## config.mk

```make
export PLATFORM = asap7
export DESIGN_NAME = multicycle_sequencer
export DESIGN_NICKNAME = d
export VERILOG_FILES = /design/src/rtl/multicycle_sequencer_pkg.sv /design/src/rtl/seq_decoder.sv /design/src/rtl/multicycle_sequencer.sv
export SDC_FILE = /design/constraint.sdc
export NUM_CORES = 1
export LEC_CHECK = 0
export BUFFER_PORTS_ARGS = -buffer_cell BUFx2_ASAP7_75t_R
export CAP_MARGIN = 20
export CORE_MARGIN = 1
export CORE_UTILIZATION = 45
export CORNER = WC
export CTS_BUF_LIST = BUFx2_ASAP7_75t_R
export DETAILED_ROUTE_END_ITERATION = 8
export GPL_TIMING_DRIVEN = 0
export HOLD_SLACK_MARGIN = 2.0
export PLACE_DENSITY = 0.67
export SYNTH_ARGS = -nofsm -noshare
export SYNTH_HDL_FRONTEND = slang
export SYNTH_SLANG_ARGS = --single-unit
```

## constraint.sdc

```tcl
# times in ps, capacitances in fF
create_clock -name clk -period 730 [get_ports clk]
set_clock_uncertainty 5 [all_clocks]
set_input_delay 73 -clock clk [delete_from_list [all_inputs] [get_ports clk]]
set_output_delay 73 -clock clk [all_outputs]
set_load 2 [all_outputs]
```

## src/rtl/multicycle_sequencer_pkg.sv

```systemverilog
// Shared constants for the LEGv8 multi-cycle sequencer: opcodes, ALU codes,
// FSM state encodings and instruction classes.
package legv8_seq_pkg;

  localparam logic [9:0] OP_ADD  = 10'b1000101100;
  localparam logic [9:0] OP_SUB  = 10'b1100101100;
  localparam logic [9:0] OP_AND  = 10'b1000101000;
  localparam logic [9:0] OP_ORR  = 10'b1010101000;
  localparam logic [9:0] OP_ADDI = 10'b1001000100;
  localparam logic [9:0] OP_LDUR = 10'b1111100010;
  localparam logic [9:0] OP_STUR = 10'b1111100000;
  localparam logic [9:0] OP_CBZ  = 10'b1011010000;
  localparam logic [9:0] OP_HALT = 10'b1111111111;

  localparam logic [2:0] ALU_AND   = 3'b000;
  localparam logic [2:0] ALU_ORR   = 3'b001;
  localparam logic [2:0] ALU_ADD   = 3'b010;
  localparam logic [2:0] ALU_SUB   = 3'b110;
  localparam logic [2:0] ALU_PASSB = 3'b111;

  typedef enum logic [2:0] {
    S_IDLE   = 3'd0,
    S_FETCH  = 3'd1,
    S_DECODE = 3'd2,
    S_EXEC   = 3'd3,
    S_MEM    = 3'd4,
    S_WB     = 3'd5,
    S_HALTED = 3'd6,
    S_ERROR  = 3'd7
  } state_t;

  typedef enum logic [2:0] {
    CLS_R    = 3'd0,
    CLS_ADDI = 3'd1,
    CLS_LDUR = 3'd2,
    CLS_STUR = 3'd3,
    CLS_CBZ  = 3'd4,
    CLS_HALT = 3'd5,
    CLS_ILL  = 3'd6
  } cls_t;

endpackage

```

## src/rtl/seq_decoder.sv

```systemverilog
// Combinational opcode decoder: instruction class, legality and ALU operation.
module seq_decoder
  import legv8_seq_pkg::*;
(
  input  logic [9:0] op,
  output cls_t       cls,
  output logic       legal,
  output logic [2:0] alu_op
);

  // Map opcode to class and ALU op; unknown opcodes fall out as CLS_ILL
  always_comb begin
    cls    = CLS_ILL;
    alu_op = ALU_AND;
    case (op)
      OP_ADD:  begin cls = CLS_R;    alu_op = ALU_ADD;   end
      OP_SUB:  begin cls = CLS_R;    alu_op = ALU_SUB;   end
      OP_AND:  begin cls = CLS_R;    alu_op = ALU_AND;   end
      OP_ORR:  begin cls = CLS_R;    alu_op = ALU_ORR;   end
      OP_ADDI: begin cls = CLS_ADDI; alu_op = ALU_ADD;   end
      OP_LDUR: begin cls = CLS_LDUR; alu_op = ALU_ADD;   end
      OP_STUR: begin cls = CLS_STUR; alu_op = ALU_ADD;   end
      OP_CBZ:  begin cls = CLS_CBZ;  alu_op = ALU_PASSB; end
      OP_HALT: begin cls = CLS_HALT; alu_op = ALU_AND;   end
      default: ;
    endcase
    // HALT is recognised but does not execute, so it is not "legal" here
    legal = (cls != CLS_ILL) && (cls != CLS_HALT);
  end

endmodule

```

## src/rtl/multicycle_sequencer.sv

```systemverilog
// Multi-cycle control FSM for the LEGv8 datapath. Steps each instruction
// through FETCH/DECODE/EXEC/MEM/WB, handshakes with data memory and counts
// retired instructions.
module multicycle_sequencer
  import legv8_seq_pkg::*;
#(
  parameter int MEM_TIMEOUT = 15,
  parameter int CNT_W       = 16
) (
  input  logic             clk,
  input  logic             reset,
  input  logic             start,
  input  logic [9:0]       opcode,
  input  logic             zero,
  input  logic             dmem_ack,
  output logic             pc_write,
  output logic             pc_src,
  output logic             ir_write,
  output logic             reg_write,
  output logic             mem_read,
  output logic             mem_write,
  output logic             alu_src,
  output logic             mem_to_reg,
  output logic [2:0]       alu_op,
  output logic             busy,
  output logic             halted,
  output logic             error,
  output logic [2:0]       state_out,
  output logic [CNT_W-1:0] instr_count
);

  state_t     state;
  logic [9:0] op_q;
  logic [7:0] wait_cnt;

  logic [9:0] dec_op;
  cls_t       cls;
  logic       legal;
  logic [2:0] dec_alu;

  logic pc_w, ir_w, reg_w, mem_r, mem_w;
  logic retire;

  // DECODE looks at the live opcode; every later step uses the captured op_q
  assign dec_op = (state == S_DECODE) ? opcode : op_q;

  seq_decoder u_dec (
    .op     (dec_op),
    .cls    (cls),
    .legal  (legal),
    .alu_op (dec_alu)
  );

  // Per-state control decode; the STUR ack path is Mealy on dmem_ack
  always_comb begin
    pc_w       = 1'b0;
    ir_w       = 1'b0;
    reg_w      = 1'b0;
    mem_r      = 1'b0;
    mem_w      = 1'b0;
    pc_src     = 1'b0;
    alu_src    = 1'b0;
    mem_to_reg = 1'b0;
    alu_op     = ALU_AND;
    retire     = 1'b0;
    case (state)
      S_FETCH: ir_w = 1'b1;
      S_EXEC: begin
        if (cls == CLS_CBZ) begin
          alu_op = ALU_PASSB;
          pc_w   = 1'b1;
          pc_src = zero;
          retire = 1'b1;
        end else begin
          alu_op  = dec_alu;
          alu_src = (cls != CLS_R);
        end
      end
      S_MEM: begin
        alu_op  = ALU_ADD;
        alu_src = 1'b1;
        mem_r   = (cls == CLS_LDUR);
        mem_w   = (cls == CLS_STUR);
        if (cls == CLS_STUR && dmem_ack) begin
          pc_w   = 1'b1;
          retire = 1'b1;
        end
      end
      S_WB: begin
        reg_w      = 1'b1;
        pc_w       = 1'b1;
        mem_to_reg = (cls == CLS_LDUR);
        retire     = 1'b1;
      end
      default: ;
    endcase
  end

  // Reset kills every write strobe immediately so an abandoned instruction
  // cannot commit anything in the reset cycle
  assign pc_write  = pc_w  & ~reset;
  assign ir_write  = ir_w  & ~reset;
  assign reg_write = reg_w & ~reset;
  assign mem_read  = mem_r & ~reset;
  assign mem_write = mem_w & ~reset;

  assign busy      = (state != S_IDLE) && (state != S_HALTED) && (state != S_ERROR);
  assign state_out = state;

  // State transitions, opcode capture, memory wait timer and retire counter
  always_ff @(posedge clk) begin
    if (reset) begin
      state       <= S_IDLE;
      op_q        <= '0;
      wait_cnt    <= '0;
      halted      <= 1'b0;
      error       <= 1'b0;
      instr_count <= '0;
    end else begin
      case (state)
        S_IDLE:  if (start) state <= S_FETCH;
        S_FETCH: state <= S_DECODE;
        S_DECODE: begin
          op_q <= opcode;
          if (legal) begin
            state <= S_EXEC;
          end else if (cls == CLS_HALT) begin
            state  <= S_HALTED;
            halted <= 1'b1;
          end else begin
            state <= S_ERROR;
            error <= 1'b1;
          end
        end
        S_EXEC: begin
          case (cls)
            CLS_CBZ:  state <= S_FETCH;
            CLS_LDUR,
            CLS_STUR: begin
              state    <= S_MEM;
              wait_cnt <= '0;
            end
            default:  state <= S_WB;
          endcase
        end
        S_MEM: begin
          if (dmem_ack) begin
            state <= (cls == CLS_LDUR) ? S_WB : S_FETCH;
          end else if (wait_cnt == 8'(MEM_TIMEOUT - 1)) begin
            state <= S_ERROR;
            error <= 1'b1;
          end else begin
            wait_cnt <= wait_cnt + 8'd1;
          end
        end
        S_WB:    state <= S_FETCH;
        default: state <= state;
      endcase
      if (retire && (instr_count != {CNT_W{1'b1}}))
        instr_count <= instr_count + CNT_W'(1);
    end
  end

endmodule

```

==> results.cfg <==
[clock_tree]
clock_path_buffers = 2
clock_sinks = 39
clkLatencyLatePin_ps = 81
cts-root-buf = BUFx2
cts-htree-levels = 2
clk_pin_slew_ps = 59
post-cts-setup-buffers = 0
cts_buffers = 5
cts_resized = 0
cts_hold_buf = 0
cts_tree = done

[route]
totalWireLength_um = 838
vias = 3171
ant_nets = 0
drc = 0
post_drt_wl_per_cell_um = 1.85
vias_per_cell = 7.02
drt_iter0_drc = 75
drt_first_pass_iters = 3

[cells_and_area]
fillers = 498
syn2layout_area_growth_pct = 15.2
fin_nets = 398
layout_commonest_cell = BUFx2
final_util_pct = 53.5
layout_common_cells = BUFx2 (68), DFFHQNx1 (39), INVx1 (38)
regArea_um2 = 11.4
drive_gt1_share_pct = 37.0
multiInputGateArea_um2 = 24.0
n_antenna_cell = 0

[hold_path]
hold_depth = 3
min-delay-path-class = in -> reg

[setup_path]
path_class = reg -> out
cp-end-kind = primary output
cp_cell_sequence = BUFx12f -> INVx6 -> OR3x2 -> BUFx6f -> AOI21x1 -> AND5x2 -> AO211x2 -> BUFx6f -> AND2x2 -> BUFx2
r2r.worst_path.cells = 10
worstPathMaxFanout = 10
crit_cells = 10
crit_buf_inv = 5
start_kind = flip-flop
cp.required_ps = 652
cp_common_cell = BUFx6f
crit_path_max_incr_delay_ps = 101
cp.arrival_ps = 620
crit_path_top_delay_cell = DFFHQNx1
critical-path-top-delay-family = simple AND/OR/NAND/NOR gates
reg2reg_slack_ps = 154

[floorplanning]
fp.dieW_um = 11.4
core-area_um2 = 85.8
std_cell_rows = 34
dieHeight_um = 11.4
io_pins = 48
die_area_um2 = 130
initial_core_util_pct = 46.4

[global_route]
grt_pass1_vias = 2921
grt_max_degree = 13
grt_overflow_total = 0
grt_first_pass_wirelength_mm = 1.37
track_usage_pct = 7.89

[timing]
slew_viol_final = 0
rsz0062_at_grt = false
final-setup-viol-count = 0
hold_viol = 0
fmax_mhz = 1430
post-route-period-util_pct = 95.6
max-slew-margin-rel_pct = 67.8
period_needed_ps = 698
finalSetupTns_ps = 0
worst_pin_slew_ps = 103

[place]
place.gp.congestion = 0.527
port_buffers = 47
post-dp-hpwl_um = 665

[synthesis]
synth-seq-area-share_pct = 28.6
syn_avg_cell_area_um2 = 0.121
synth_cells = 328
synth_nets = 343
yosys-top-cells-area = DFFHQNx1 (29%), AO21x1 (5.3%), AND3x1 (4.2%)
netlist.area_leader.share_pct = 28.6
yosys_warnings = 1
synth_top_area_cell = DFFHQNx1
ys_ff_latch = 39
netlist_area_um2 = 39.8
synth_cell_type_count = 40

[job]
maxCapViolCount = 0

[power]
powerDensity_nw_per_um2 = 4410
p_leak_uw = 0.626
vdd_ir_drop_max_v = 0.00106
total_power_uw = 203

[status]
status = finished, final reports clean
power by group:
part	leakage [uW]	internal [uW]	switching, uW	total [uW]
combinational	0.518	47.5	61.4	109
clock	0.00719	6.59	16.9	23.5
sequential	0.100	62.0	7.48	69.6
total	0.626	116	85.8	203
worst min-delay path, delay by kind of cell:
| family | cells | cell delay [ps] |
|---|---|---|
| AO/OA/AOI/OAI | 1 | 27 |
| buffers and inverters | 1 | 23 |
| AND/OR/NAND/NOR | 1 | 12 |
Yosys cell counts, drive strengths merged:
cell type  count
INV           41
DFFHQN        39
BUF           25
AO21          24
AND3          21
NOR2          21
OR3           20
NAND2         19
AND2          15
AND4          12
OR4           11
AOI21         10
OA211         10
OA21          10
AND5           9
OAI21          7
AOI211         6
AO31           5
OR2            5
OR5            4
AO211          3
AOI221         2
XOR2           2
AO221          1
AO32           1
AOI22          1
NAND3          1
NOR3           1
OAI22          1
XNOR2          1
worst paths after layout:
kind	startpoint	to
worst max-delay path	state_out[2]	pc_write
worst min-delay path	reset	wait_cnt[1]
worst min register to register	wait_cnt[6]	wait_cnt[6]
worst max register to register	state_out[2]	instr_count[14]
per-layer routing:
layer | wire length, um | track usage (%) | vias up | share of wire, %
M5 | 15 | 1.74 | 0 | 1.8
M2 | 359 | 19.1 | 1712 | 43
M1 | - | - | 1270 | -
M4 | 78 | 2.77 | 18 | 9.3
M6 | 0 | 0 | 0 | 0
M7 | 0 | 0 | - | 0
M3 | 385 | 14.8 | 171 | 46
flip-flops by register name, indices dropped and copies added, names as in the netlist:
name,cells
state_out,3
halted,1
error,1
op_q,10
instr_count,16
wait_cnt,8
layout make-up:
cell class,count,share of cell area [%]
repair buffers,48,7.63
clock buffers,5,0.795
multi-input cells,223,52.3
clock inverters,3,0.413
inverters,41,4.16
plain buffers,25,5.56
well taps,68,4.32
flip-flops and latches,39,24.8
logic make-up after synthesis:
group / count (synthesis) / share of synthesized area (%)
compound gates: 81 / 25.5
simple gates: 139 / 33.6
buf+inv: 66 / 11.2
flops: 39 / 28.6
xor+xnor: 3 / 1.21
stage by stage:
stage	cells	hold WS [ps]	cell area [um^2]	setup slack (ps)
after detailed placement	443	80.6	45.2	121
after floorplan	328	75.0	39.8	184
after global placement	443	79.8	45.2	122
final	452	18.7	45.9	32.2
after CTS	451	18.4	45.8	21.1
after global routing	452	16.8	45.9	10.6
Note: power is estimated with default switching activity, not from simulation.
